==> config.mk <==
export PLATFORM = ihp-sg13g2
export DESIGN_NAME = longframe_sync
export DESIGN_NICKNAME = d
export VERILOG_FILES = /design/src/rtl/longframe_sync.sv
export SDC_FILE = /design/constraint.sdc
export NUM_CORES = 1
export LEC_CHECK = 0
export ABC_AREA = 1
export BUFFER_PORTS_ARGS = -buffer_cell sg13g2_buf_1
export CAP_MARGIN = 20
export CELL_PAD_IN_SITES_DETAIL_PLACEMENT = 0
export CELL_PAD_IN_SITES_GLOBAL_PLACEMENT = 1
export CORE_ASPECT_RATIO = 0.5
export CORE_MARGIN = 25
export CORE_UTILIZATION = 35
export CTS_BUF_LIST = sg13g2_buf_4 sg13g2_buf_8 sg13g2_buf_16
export CTS_CLUSTER_SIZE = 6
export DETAILED_ROUTE_END_ITERATION = 7
export PLACE_DENSITY = 0.66
export SYNTH_ARGS = -nofsm -noshare
export SYNTH_HDL_FRONTEND = slang
export SYNTH_SLANG_ARGS = --single-unit
==> constraint.sdc <==
create_clock -name clk -period 3.95 [get_ports clk]
set_clock_uncertainty 0.1 [all_clocks]
set_input_delay 0.395 -clock clk [delete_from_list [all_inputs] [get_ports clk]]
set_output_delay 0.395 -clock clk [all_outputs]
set_load 0.02 [all_outputs]
==> src/rtl/longframe_sync.sv <==
// ---------------------------------------------------------------------------
// longframe_sync
//
// Frame-sync receiver for a long-frame strobe: one pulse of DELAY clocks at
// the start of every PERIOD-clock frame. The block measures the pulse width
// and the spacing of rising edges. It acquires lock after LOCK_CNT
// consecutive good frames, then flywheels a local frame phase counter that
// is never realigned while locked. Lock is dropped after MISS_CNT
// consecutive bad frames.
//
// Ports
//   clk         : clock, all logic on posedge
//   rst         : synchronous, active-high reset
//   strb        : long-frame strobe, synchronous to clk
//   locked      : high while the receiver is locked
//   frame_start : one-cycle pulse when phase == 0 while locked
//   phase       : frame position 0..PERIOD-1 (0 = cycle after a sampled rise)
//   width_err   : one-cycle pulse when a measured pulse width != DELAY
//   period_err  : one-cycle pulse on a mistimed or missing rising edge
// ---------------------------------------------------------------------------
module longframe_sync #(
    parameter int DELAY    = 8,
    parameter int PERIOD   = 256,
    parameter int LOCK_CNT = 3,
    parameter int MISS_CNT = 2
) (
    input  logic       clk,
    input  logic       rst,
    input  logic       strb,
    output logic       locked,
    output logic       frame_start,
    output logic [7:0] phase,
    output logic       width_err,
    output logic       period_err
);

    localparam logic [7:0]  PERIOD_M1 = 8'(PERIOD - 1);
    localparam logic [7:0]  DELAY_W   = 8'(DELAY);
    localparam logic [15:0] LOCK_W    = 16'(LOCK_CNT);
    localparam logic [15:0] MISS_W    = 16'(MISS_CNT);

    typedef enum logic [1:0] {
        ST_HUNT   = 2'd0,
        ST_CHECK  = 2'd1,
        ST_LOCKED = 2'd2
    } state_t;

    state_t      state_r;
    state_t      state_nxt_s;
    logic        prev_r;
    logic [7:0]  wcnt_r;
    logic        width_ok_r;
    logic [7:0]  phase_r;
    logic [7:0]  phase_nxt_s;
    logic [15:0] good_r;
    logic [15:0] good_nxt_s;
    logic [15:0] miss_r;
    logic [15:0] miss_nxt_s;
    logic        perr_nxt_s;
    logic        locked_r;
    logic        frame_start_r;
    logic        width_err_r;
    logic        period_err_r;

    logic        rise_s;
    logic        fall_s;
    logic        at_end_s;
    logic        good_rise_s;

    // Edge detection against the previous sample; the frame-end test and the
    // good-frame qualifier use the width verdict of the preceding pulse.
    always_comb begin
        rise_s      = strb & ~prev_r;
        fall_s      = ~strb & prev_r;
        at_end_s    = (phase_r == PERIOD_M1);
        good_rise_s = rise_s & at_end_s & width_ok_r;
    end

    // Pulse width measurement: counts high samples including the rising one,
    // so a pulse of DELAY clocks reads exactly DELAY at the falling sample.
    always_ff @(posedge clk) begin
        if (rst) begin
            prev_r      <= 1'b0;
            wcnt_r      <= 8'd0;
            width_ok_r  <= 1'b0;
            width_err_r <= 1'b0;
        end else begin
            prev_r      <= strb;
            width_err_r <= fall_s & (wcnt_r != DELAY_W);
            if (rise_s) begin
                wcnt_r     <= 8'd1;
                width_ok_r <= 1'b0;
            end else if (fall_s) begin
                wcnt_r     <= wcnt_r;
                width_ok_r <= (wcnt_r == DELAY_W);
            end else if (strb) begin
                wcnt_r     <= (wcnt_r == 8'hFF) ? wcnt_r : (wcnt_r + 8'd1);
                width_ok_r <= width_ok_r;
            end else begin
                wcnt_r     <= wcnt_r;
                width_ok_r <= width_ok_r;
            end
        end
    end

    // Acquisition / flywheel decisions for the next cycle.
    always_comb begin
        state_nxt_s = state_r;
        phase_nxt_s = phase_r;
        good_nxt_s  = good_r;
        miss_nxt_s  = miss_r;
        perr_nxt_s  = 1'b0;
        case (state_r)
            ST_HUNT: begin
                phase_nxt_s = 8'd0;
                good_nxt_s  = 16'd0;
                miss_nxt_s  = 16'd0;
                if (rise_s) begin
                    state_nxt_s = ST_CHECK;
                end else begin
                    state_nxt_s = ST_HUNT;
                end
            end
            ST_CHECK: begin
                if (rise_s) begin
                    phase_nxt_s = 8'd0;
                    if (good_rise_s) begin
                        good_nxt_s = good_r + 16'd1;
                        if ((good_r + 16'd1) == LOCK_W) begin
                            state_nxt_s = ST_LOCKED;
                            miss_nxt_s  = 16'd0;
                        end else begin
                            state_nxt_s = ST_CHECK;
                        end
                    end else begin
                        // Only a timing fault is reported; a width-only
                        // failure just restarts the good-frame count.
                        good_nxt_s  = 16'd0;
                        perr_nxt_s  = ~at_end_s;
                        state_nxt_s = ST_CHECK;
                    end
                end else if (at_end_s) begin
                    perr_nxt_s  = 1'b1;
                    state_nxt_s = ST_HUNT;
                    phase_nxt_s = 8'd0;
                    good_nxt_s  = 16'd0;
                end else begin
                    phase_nxt_s = phase_r + 8'd1;
                    state_nxt_s = ST_CHECK;
                end
            end
            ST_LOCKED: begin
                // Free-running phase; a stray rise never realigns it.
                phase_nxt_s = at_end_s ? 8'd0 : (phase_r + 8'd1);
                if (at_end_s) begin
                    if (good_rise_s) begin
                        miss_nxt_s = 16'd0;
                    end else begin
                        miss_nxt_s = miss_r + 16'd1;
                        perr_nxt_s = ~rise_s;
                    end
                end else if (rise_s) begin
                    miss_nxt_s = miss_r + 16'd1;
                    perr_nxt_s = 1'b1;
                end else begin
                    miss_nxt_s = miss_r;
                end
                if (miss_nxt_s >= MISS_W) begin
                    state_nxt_s = ST_HUNT;
                    phase_nxt_s = 8'd0;
                    miss_nxt_s  = 16'd0;
                    good_nxt_s  = 16'd0;
                end else begin
                    state_nxt_s = ST_LOCKED;
                end
            end
            default: begin
                state_nxt_s = ST_HUNT;
                phase_nxt_s = 8'd0;
                good_nxt_s  = 16'd0;
                miss_nxt_s  = 16'd0;
            end
        endcase
    end

    // State and registered outputs; outputs are derived from next-state so
    // they line up with the phase value they describe.
    always_ff @(posedge clk) begin
        if (rst) begin
            state_r       <= ST_HUNT;
            phase_r       <= 8'd0;
            good_r        <= 16'd0;
            miss_r        <= 16'd0;
            locked_r      <= 1'b0;
            frame_start_r <= 1'b0;
            period_err_r  <= 1'b0;
        end else begin
            state_r       <= state_nxt_s;
            phase_r       <= phase_nxt_s;
            good_r        <= good_nxt_s;
            miss_r        <= miss_nxt_s;
            locked_r      <= (state_nxt_s == ST_LOCKED);
            frame_start_r <= (state_nxt_s == ST_LOCKED) && (phase_nxt_s == 8'd0);
            period_err_r  <= perr_nxt_s;
        end
    end

    assign locked      = locked_r;
    assign frame_start = frame_start_r;
    assign phase       = phase_r;
    assign width_err   = width_err_r;
    assign period_err  = period_err_r;

endmodule

==> metrics.md, run 1 <==
| Metric | Value |
|---|---|
| Power per Cell Area | `194 mW/mm^2` |
| Largest net degree at the start of global routing | `9` |
| Buffers added on ports | `14` |
| Synth area leaders | `dfrbpq_1, nand2_1, a21oi_1` |
| Worst Path Arrival | `~2100 ps` |
| Top post-synthesis cells by count | `nand2_1, dfrbpq_1, inv_1` |
| Layout Nets | `326` |
| GR peak layer | `Metal2` |
| Metal3 wire length | `2.59 mm` |
| Total GRT Usage | `3.40%` |
| DP HPWL | `4.50 mm` |
| Most common cell in the netlist | `nand2_1` |
| Worst hold path type | `reg -> reg` |
| Largest Register | `good_r` |
| Post-route minimum period | `2130 ps` |
| Clk slew on worst S/H paths | `30 ps` |
| Register area share after synthesis | `between 50% and 60%` |
| Area growth syn-to-layout | `16.4%` |
| DR WL/cell | `17.8 um` |
| Ports | `15` |
| Max cap viols | `0` |
| Number of flip-flops under the largest register name | `16` |
| Post-CTS Setup Bufs | `0` |
| WS Path Type | `reg -> reg` |
| Tcrit/Tclk final | `53.9%` |
| Cell Count Post-Placement | `~310` |
| FP Rows | `19` |
| Residual DRC | `0` |
| Synthesized cell area | `0.00376 mm^2` |
| Metal4 Usage GRT | `0%` |
| Wire length on Metal2 | `approximately 3 mm` |
| Library cells used by synthesis | `26` |
| Peak VDD IR | `6.07 mV` |
| Grt ovf | `0` |
| Clock Sinks | `40` |
| Initial DRC count | `52` |
| Final Non-Filler Cells | `321` |
| Longest Clk Path Bufs | `2` |
| Diode count | `0` |
| Resize count post-CTS | `0` |
| Total Wirelength | `about 5.7 mm` |
| Metal3 usage | `between 5 and 6%` |
| First-pass GRT wire length | `between 9 and 10 mm` |
| Die area | `around 0.024 mm^2` |
| LEAKAGE | `392 nW` |
| Critical Path RT | `3890 ps` |
| Worst-margin pin slew | `237 ps` |
| Final Util | `41.8%` |
| Slew HR | `90.5%` |
| Metal4 WL | `57 um` |
| Worst path slowest cell | `buf_1` |
| Layout cell share with drive strength beyond 1 | `6.54%` |
| Worst setup startpoint | `phase[0]` |
| Most used flip-flop cell after synthesis | `dfrbpq_1` |
| Worst-skew pair later-pin latency | `170 ps` |
| Worst setup EP type | `flop` |
| Worst setup SP type | `flop` |
| Top-area cell type share of the netlist area | `52.1%` |
| Post-CTS Hold Buffers | `0` |
| Final number of hold-violating endpoints | `0` |
| Max Slew Vio Count | `0` |
| Slowest Stage Delay on Critical Path | `approximately 210 ps` |
| CTS root buf | `buf_8` |
| Metal2 Use GR | `7.99%` |
| GPL Wtd Cong | `0.483` |
| Core ar. | `0.0105 mm^2` |
| Setup Viol. Count Final | `0` |
| TNS Setup | `0 ps` |
| Cell accounting for the most synthesized area | `dfrbpq_1` |
| CP Max Fanout | `7` |
| Mapped Cells | `around 260` |
| Critical R2R Launch | `phase[0]` |
| Vias in the first global route | `1675` |
| Post-DRT Antenna Nets | `0` |
| Initial DRT Pass Iterations | `4` |
| Num CTS Buffers | `9` |
| Max-fanout violation count | `0` |
| Critical path, cell by cell | `nand2_1, inv_1, nand2_1, nor2_2, inv_1, nor2_2, inv_1, nor2_2, and2_1, nand2_1, nor2_1, nand2_1, nor2_1, buf_1, buf_1, nand3b_1, a21oi_1` |
| CTS tree | `built` |
| Chip width | `a little under 200 um` |
| Hold Startpoint | `phase[0]` |
| Most used cell, CP | `nand2_1` |
| Vias/cell | `~5.2` |
| Detailed-route via count | `1681` |
| Seq cells post-synth | `40` |
| Height of the chip | `123 um` |
| Antenna violations before repair | `0` |
| RSZ-0062 raised after global routing | `no` |
| Tap Count | `0` |
| Fmax | `470 MHz` |
| Status | `finished clean` |
| Tot Pwr | `0.000847 W` |
| CTS H-tree lvls | `3` |
| Starting Density | `35.9%` |
| Yosys Warn Count | `1` |
| Average size of a mapped cell | `14.7 um^2` |
-- cell type report --
class,count,area (um^2)
Fill cell,664,6100
Sequential cell,40,1960
Multi-Input combinational cell,179,1590
Tie cell,40,290
Clock buffer,9,212
Inverter,32,174
Timing Repair Buffer,21,152
-- per-stage QoR --
stage,cell area [um^2],hold WS [ps],worst slack [ps]
final,4380,185,1820
after global routing,4380,215,1520
after CTS,4380,192,1770
after detailed placement,4160,184,1790
after global placement,4160,176,1780
after floorplan,4040,165,2150
-- where the power goes --
part,switching [W],internal (W)
logic,0.0000163,0.00000494
registers,0.00000175,0.000553
clock network,0.000104,0.000167
total,0.000122,0.000725
-- kinds of logic after synthesis --
group	count (synthesis)	synth area share [%]
other	1	0.193
flip-flops	40	52.1
AND/OR/NAND/NOR	134	30.0
buffers and inverters	36	5.50
XOR/XNOR	8	3.09
AO/OA/AOI/OAI	37	9.17
-- critical path, delay by kind of cell, from the launching register on --
family / cells / cell delay [ps]
buffers and inverters: 5 / 540
AO/OA/AOI/OAI: 1 / 90
flip-flops: 1 / 200
AND/OR/NAND/NOR: 11 / 1080
-- placed cells by master, fill, tap and decap left out, types with 2 or more instances in the layout --
cell type / instances
xnor2_1: 6
nor2_1: 24
nand2_2: 4
o21ai_1: 10
nor2b_1: 7
nand2_1: 51
nor3_1: 17
xor2_1: 2
nor3_2: 2
nand3_1: 14
nand2b_1: 3
nand4_1: 2
inv_1: 32
a21oi_1: 25
buf_8: 9
buf_1: 21
nor2_2: 5
tiehi: 40
dfrbpq_1: 40
-- per-layer routing --
metal   share of wire [%]  up-vias
Metal1                  -      952
Metal2                 54      714
Metal3                 45       15
Metal4                1.0        0
Metal5                  0        -
-- final timing paths --
kind | end | slack (ps) | cells after the start
hold / removal | phase[0] | 180 | 1
setup / recovery | good_r[3] | 1820 | 17
hold reg to reg | phase[0] | 180 | 1
setup reg to reg | good_r[3] | 1820 | 17
Power figures use the tool's default switching activity.
==> run 2, diff against run 1 <==
Settings changed: PLACE_DENSITY 0.66 to 0.69.
Clock period 3.95 ns to 1.82 ns, I/O delays scaled along.
==> run 2 against run 1 <==
Compared with the run above:
- flip-flop and latch count stayed put
- count of clock-buffer cells in the layout is the same
- critical path depth is 2 lower
- sequential power rose by 120%
- highest routed layer unchanged
==> metrics.md, run 2 (same netlist as run 1, synthesis figures left out) <==
| Metric | Value |
|---|---|
| Residual DRC | `0` |
| Worst R2R End | `state_r[0]` |
| Tcrit/Tclk final | `a little over nine tenths` |
| Worst-margin pin slew | `214 ps` |
| Worst-skew pair later-pin latency | `170 ps` |
| Vias/cell | `4.98` |
| Vias in the first global route | `between 1500 and 2000` |
| Area growth syn-to-layout | `30.4%` |
| Commonest non-fill, non-tap cell in the layout | `buf_1` |
| Number of flip-flops under the largest register name | `16` |
| Grt ovf | `0` |
| Critical Path RT | `1770 ps` |
| Tap Count | `0` |
| Longest Clk Path Bufs | `2` |
| DR WL/cell | `17.7 um` |
| Max cap viols | `0` |
| Core ar. | `~0.010 mm^2` |
| Largest net degree at the start of global routing | `9` |
| CP Max Fanout | `3` |
| Critical path, cell by cell | `nand2_2, nor3_2, nand4_1, buf_2, nor3_2, nand4_1, nor3_1, buf_1, nand3_1, nand2_2, nor2_2, buf_2, nand3_1, nand2_1, a21oi_2` |
| Status | `finished clean` |
| CTS root buf | `buf_8` |
| Sw Ratio | `between 10% and 20%` |
| DP HPWL | `roughly 4.6 mm` |
| Worst Path Arrival | `1740 ps` |
| Max Slew Vio Count | `0` |
| GPL Wtd Cong | `0.485` |
| Total GRT Usage | `3.62%` |
| Diode count | `0` |
| P_int | `0.00158 W` |
| CTS tree | `built` |
| First-pass GRT wire length | `~10 mm` |
| Chip width | `197 um` |
| Flop pwr share | `about two thirds` |
| Setup Viol. Count Final | `0` |
| Switching pwr | `0.000272 W` |
| Number of buffer and inverter stages on the critical path | `3` |
| Final number of hold-violating endpoints | `0` |
| Hold_ws | `97.6 ps` |
| Initial DRC count | `76` |
| Worst hold path type | `in -> reg` |
| Layout Nets | `367` |
| Peak VDD IR | `around 4.4 mV` |
| Antenna violations before repair | `0` |
| CTS H-tree lvls | `3` |
| Fmax | `~560 MHz` |
| Height of the chip | `123 um` |
| Worst path slowest cell | `dfrbpq_2` |
| Die area | `approximately 0.024 mm^2` |
| Critical R2R Launch | `good_r[0]` |
| Post-DRT Antenna Nets | `0` |
| Commonest non-fill, non-tap cells in the layout | `buf_1, tiehi, nand2_1` |
| Clk slew on worst S/H paths | `30 ps` |
| Final worst slack | `roughly 26 ps` |
| Slew HR | `91.5%` |
| Clock Sinks | `40` |
| DP Worst Slack | `-83.4 ps` |
| Num CTS Buffers | `9` |
| Initial DRT Pass Iterations | `4` |
| Metal4 WL | `44 um` |
| Power per Cell Area | `378 mW/mm^2` |
| Wire length on Metal2 | `3.48 mm` |
| Slowest Stage Delay on Critical Path | `200 ps` |
| Hold Path Depth | `3` |
| Max-fanout violation count | `0` |
| Hold Startpoint | `strb` |
| R2R setup slack | `30 ps` |
| Worst setup SP type | `flop` |
| Metal3 wire length | `2.88 mm` |
| Hold endpoint | `wcnt_r[7]` |
| Comb power frac | `3.1%` |
| FP Rows | `19` |
| Cell family with most CP delay | `simple AND/OR/NAND/NOR gates` |
| R2R depth | `15` |
| Buffers added on ports | `14` |
| Post-route minimum period | `1790 ps` |
| Detailed-route via count | `~1800` |
| Uppermost routed layer | `Metal4` |
| RSZ-0062 raised after global routing | `yes` |
| Layout cell share with drive strength beyond 1 | `19.9%` |
| Total Wirelength | `6.40 mm` |
| Largest Register | `good_r` |
| Clock network power share | `31.9%` |
| Worst setup EP type | `flop` |
| Starting Density | `35.9%` |
| Ports | `15` |
| WS Path Type | `reg -> reg` |
| LEAKAGE | `367 nW` |
## run 2: changes by cell type in the layout (fill, tap and decap cells not counted), moves of 8 or more
cell	previous run	this run
nand2_2	4	16
nor3_1	17	9
nand2_1	51	39
nor3_2	2	10
buf_1	21	53
## run 2: area by class of cell
class,instances,area (um^2)
multi-input cells,179,1740
repair buffers,62,510
clock buffers,9,212
inverters,32,185
fillers,642,5570
tie cells,40,290
flip-flops and latches,40,1970
## run 2: worst max path at each step
stage               from           to  cells after the start
4_1_cts        good_r[0]  frame_start                     14
3_3_place_gp   good_r[0]  frame_start                     14
2_1_floorplan  good_r[1]  frame_start                     12
6_report       good_r[0]   state_r[0]                     15
5_1_grt        good_r[0]   state_r[0]                     15
3_5_place_dp    phase[1]     phase[3]                     19
## run 2: power by group through the flow
stage               Combinational [W]  Clock, W  Sequential [W]
global route                0.0000659  0.000648         0.00120
floorplan                   0.0000324         0         0.00121
detailed placement          0.0000469         0         0.00121
finish                      0.0000583  0.000591         0.00120
CTS                         0.0000499  0.000610         0.00120
global placement            0.0000465         0         0.00121
## run 2: metal layers
metal / vias to the layer above / GRT usage [%]
Metal5: - / 0
Metal4: 0 / 0
Metal3: 13 / 6.51
Metal2: 759 / 8.11
Metal1: 1032 / -
## run 2: timing repair
action,in CTS,in global routing
pin swaps,9,17
setup endpoints to repair,25,28
gates resized for setup,11,40
hold buffers,0,0
setup buffers,7,13
## run 2: per-stage QoR
stage | utilization, % | power, W | TNS, ps | instance area [um^2] | cells
after floorplan | - | 0.00125 | 0 | 4040 | 295
after global placement | 41.3 | 0.00126 | 0 | 4330 | 334
after detailed placement | 41.3 | 0.00126 | -736 | 4330 | 334
after CTS | 44.4 | 0.00186 | -2.32 | 4650 | 350
after global routing | 46.8 | 0.00192 | -1310 | 4910 | 362
final | 46.8 | 0.00185 | 0 | 4910 | 362
## run 2: worst reg2reg max path, stage delays in order (launching register included)
cell      delay (ps)
dfrbpq_2         200
nand2_2           60
nor3_2            80
nand4_1          100
buf_2            110
nor3_2           110
nand4_1          170
nor3_1           200
buf_1            110
nand3_1           80
nand2_2           60
nor2_2            50
buf_2             80
nand3_1           40
nand2_1           60
a21oi_2           60
==> run 3, diff against run 2 <==
Settings changed: CTS_BUF_LIST sg13g2_buf_4 sg13g2_buf_8 sg13g2_buf_16 to sg13g2_buf_8, PLACE_DENSITY 0.69 to 0.66, SLEW_MARGIN set to 10.
Clock period 1.82 ns to 2.3 ns, I/O delays scaled along.
==> run 3 against run 2 <==
Compared with the run above:
- flip-flop and latch count unchanged
- global-route usage down 0.18 points
- die area unchanged
- sequential power down 21%
- setup slack better by 98 ps
==> metrics.md, run 3 (same netlist as run 1, synthesis figures left out) <==
| Metric | Value |
|---|---|
| Power per Cell Area | `328 mW/mm^2` |
| Sw Ratio | `14.1%` |
| Final number of hold-violating endpoints | `0` |
| Post-route minimum period | `2180 ps` |
| Buffers added on ports | `14` |
| Total Wirelength | `between 5 and 6 mm` |
| Flop pwr share | `65.7%` |
| Longest Clk Path Bufs | `2` |
| Tap Count | `0` |
| DP HPWL | `4.46 mm` |
| Antenna violations before repair | `0` |
| Fmax | `459 MHz` |
| Commonest non-fill, non-tap cells in the layout | `nand2_1, dfrbpq_1, tiehi` |
| Slew HR | `about nine tenths` |
| Max-fanout violation count | `0` |
| Worst setup SP type | `flop` |
| Final Util | `~42%` |
| Worst hold path type | `in -> reg` |
| Area growth syn-to-layout | `17.6%` |
| CP Max Fanout | `5` |
| Worst Path Arrival | `2130 ps` |
| Max Slew Vio Count | `0` |
| Total GRT Usage | `3.44%` |
| Layout cell share with drive strength beyond 1 | `7.06%` |
| GPL Wtd Cong | `between 0.4 and 0.5` |
| Initial DRT Pass Iterations | `4` |
| Vias in the first global route | `1750` |
| FP Rows | `19` |
| Switching pwr | `0.000204 W` |
| DR WL/cell | `17.7 um` |
| Worst-skew pair later-pin latency | `170 ps` |
| WS Path Type | `reg -> reg` |
| Tcrit/Tclk final | `between 90% and 100%` |
| RSZ-0062 raised after global routing | `yes` |
| First-pass GRT wire length | `a little under 10 mm` |
| Die area | `0.0242 mm^2` |
| Initial DRC count | `54` |
| Num CTS Buffers | `9` |
| Clock network power share | `around a third` |
| Status | `finished clean` |
| Detailed-route via count | `about 1700` |
| Ports | `15` |
| Height of the chip | `~120 um` |
| Final Non-Filler Cells | `roughly 330` |
| CTS root buf | `buf_8` |
| Setup Viol. Count Final | `0` |
| Worst setup EP type | `flop` |
| Core ar. | `0.0105 mm^2` |
| Max cap viols | `0` |
| LEAKAGE | `390 nW` |
| Residual DRC | `0` |
| CTS tree | `built` |
| Grt ovf | `0` |
| Cell Count Post-Placement | `between 300 and 400` |
| Vias/cell | `5.21` |
| Peak VDD IR | `2.52 mV` |
| Comb power frac | `under 10%` |
| P_int | `0.00125 W` |
| CTS H-tree lvls | `3` |
| Diode count | `0` |
| Number of flip-flops under the largest register name | `16` |
| Largest Register | `good_r` |
| Clk slew on worst S/H paths | `30 ps` |
| Critical Path RT | `2250 ps` |
| Clock Sinks | `40` |
| Post-DRT Antenna Nets | `0` |
| Fillers | `between 600 and 700` |
| Worst-margin pin slew | `211 ps` |
| Largest net degree at the start of global routing | `9` |
| Layout Nets | `around 330` |
| Chip width | `197 um` |
| Commonest non-fill, non-tap cell in the layout | `nand2_1` |
| Starting Density | `35.9%` |
## run 3: cell types whose count changed in the layout (fill, tap and decap cells not counted), sizes merged
cell	before	now
buf	71	35
## run 3: cell type report
cell class	count	area (um^2)	share of cell area, %
Clock buffer	9	212	4.80
Inverter	32	174	3.94
Multi-Input combinational cell	179	1590	35.9
Sequential cell	40	1960	44.3
Tie cell	40	290	6.57
Timing Repair Buffer	26	198	4.47
## run 3: through the flow
step	hold WS, ps	setup TNS (ps)	instance area [um^2]	setup WS (ps)	total power, W
finish	147	0	4420	123	0.00145
global route	154	-132	4420	-67.1	0.00150
detailed placement	173	0	4160	78.8	0.000997
global placement	166	0	4160	121	0.000997
CTS	137	0	4380	60.9	0.00147
floorplan	165	0	4040	500	0.000987
## run 3: worst max-delay path, stage by stage (launching register included)
cell and delay [ps]:
dfrbpq_1 210, nand2_2 110, nor3_2 190, nand4_1 170
buf_4 120, nor3_2 150, nand4_1 250, nor3_1 200
xor2_1 140, nor2_1 140, nand3_1 110, nand2_1 60
nand2_2 70, nor2b_2 50
## run 3: final timing paths
path                  to  cells after the start  slack (ps)  startpoint
max reg2reg  frame_start                     13         120   good_r[1]
max          frame_start                     13         120   good_r[1]
min reg2reg     phase[0]                      1         180    phase[0]
min            wcnt_r[0]                      2         150         rst
## run 3: power by group through the flow
| stage | Clock (W) | Sequential (W) | Combinational (W) |
|---|---|---|---|
| after floorplan | 0 | 0.000961 | 0.0000256 |
| after global placement | 0 | 0.000961 | 0.0000363 |
| after detailed placement | 0 | 0.000961 | 0.0000361 |
| after CTS | 0.000479 | 0.000953 | 0.0000362 |
| after global routing | 0.000505 | 0.000953 | 0.0000428 |
| final | 0.000460 | 0.000953 | 0.0000365 |
## run 3: routing by layer
layer | up-vias | track usage [%] | part of all wire [%] | wire, um
Metal5 | - | 0 | 0 | 0
Metal4 | 0 | 0 | 1.0 | 60
Metal3 | 20 | 6.29 | 48 | 2780
Metal2 | 717 | 7.57 | 51 | 2940
Metal1 | 962 | - | - | -
## run 3: timing repair
item | CTS | global route
hold buffers | 0 | 0
setup endpoints to repair | 0 | 5
setup buffers | 0 | 5
resized for setup | 0 | 1
hold endpoints to repair | 0 | 0
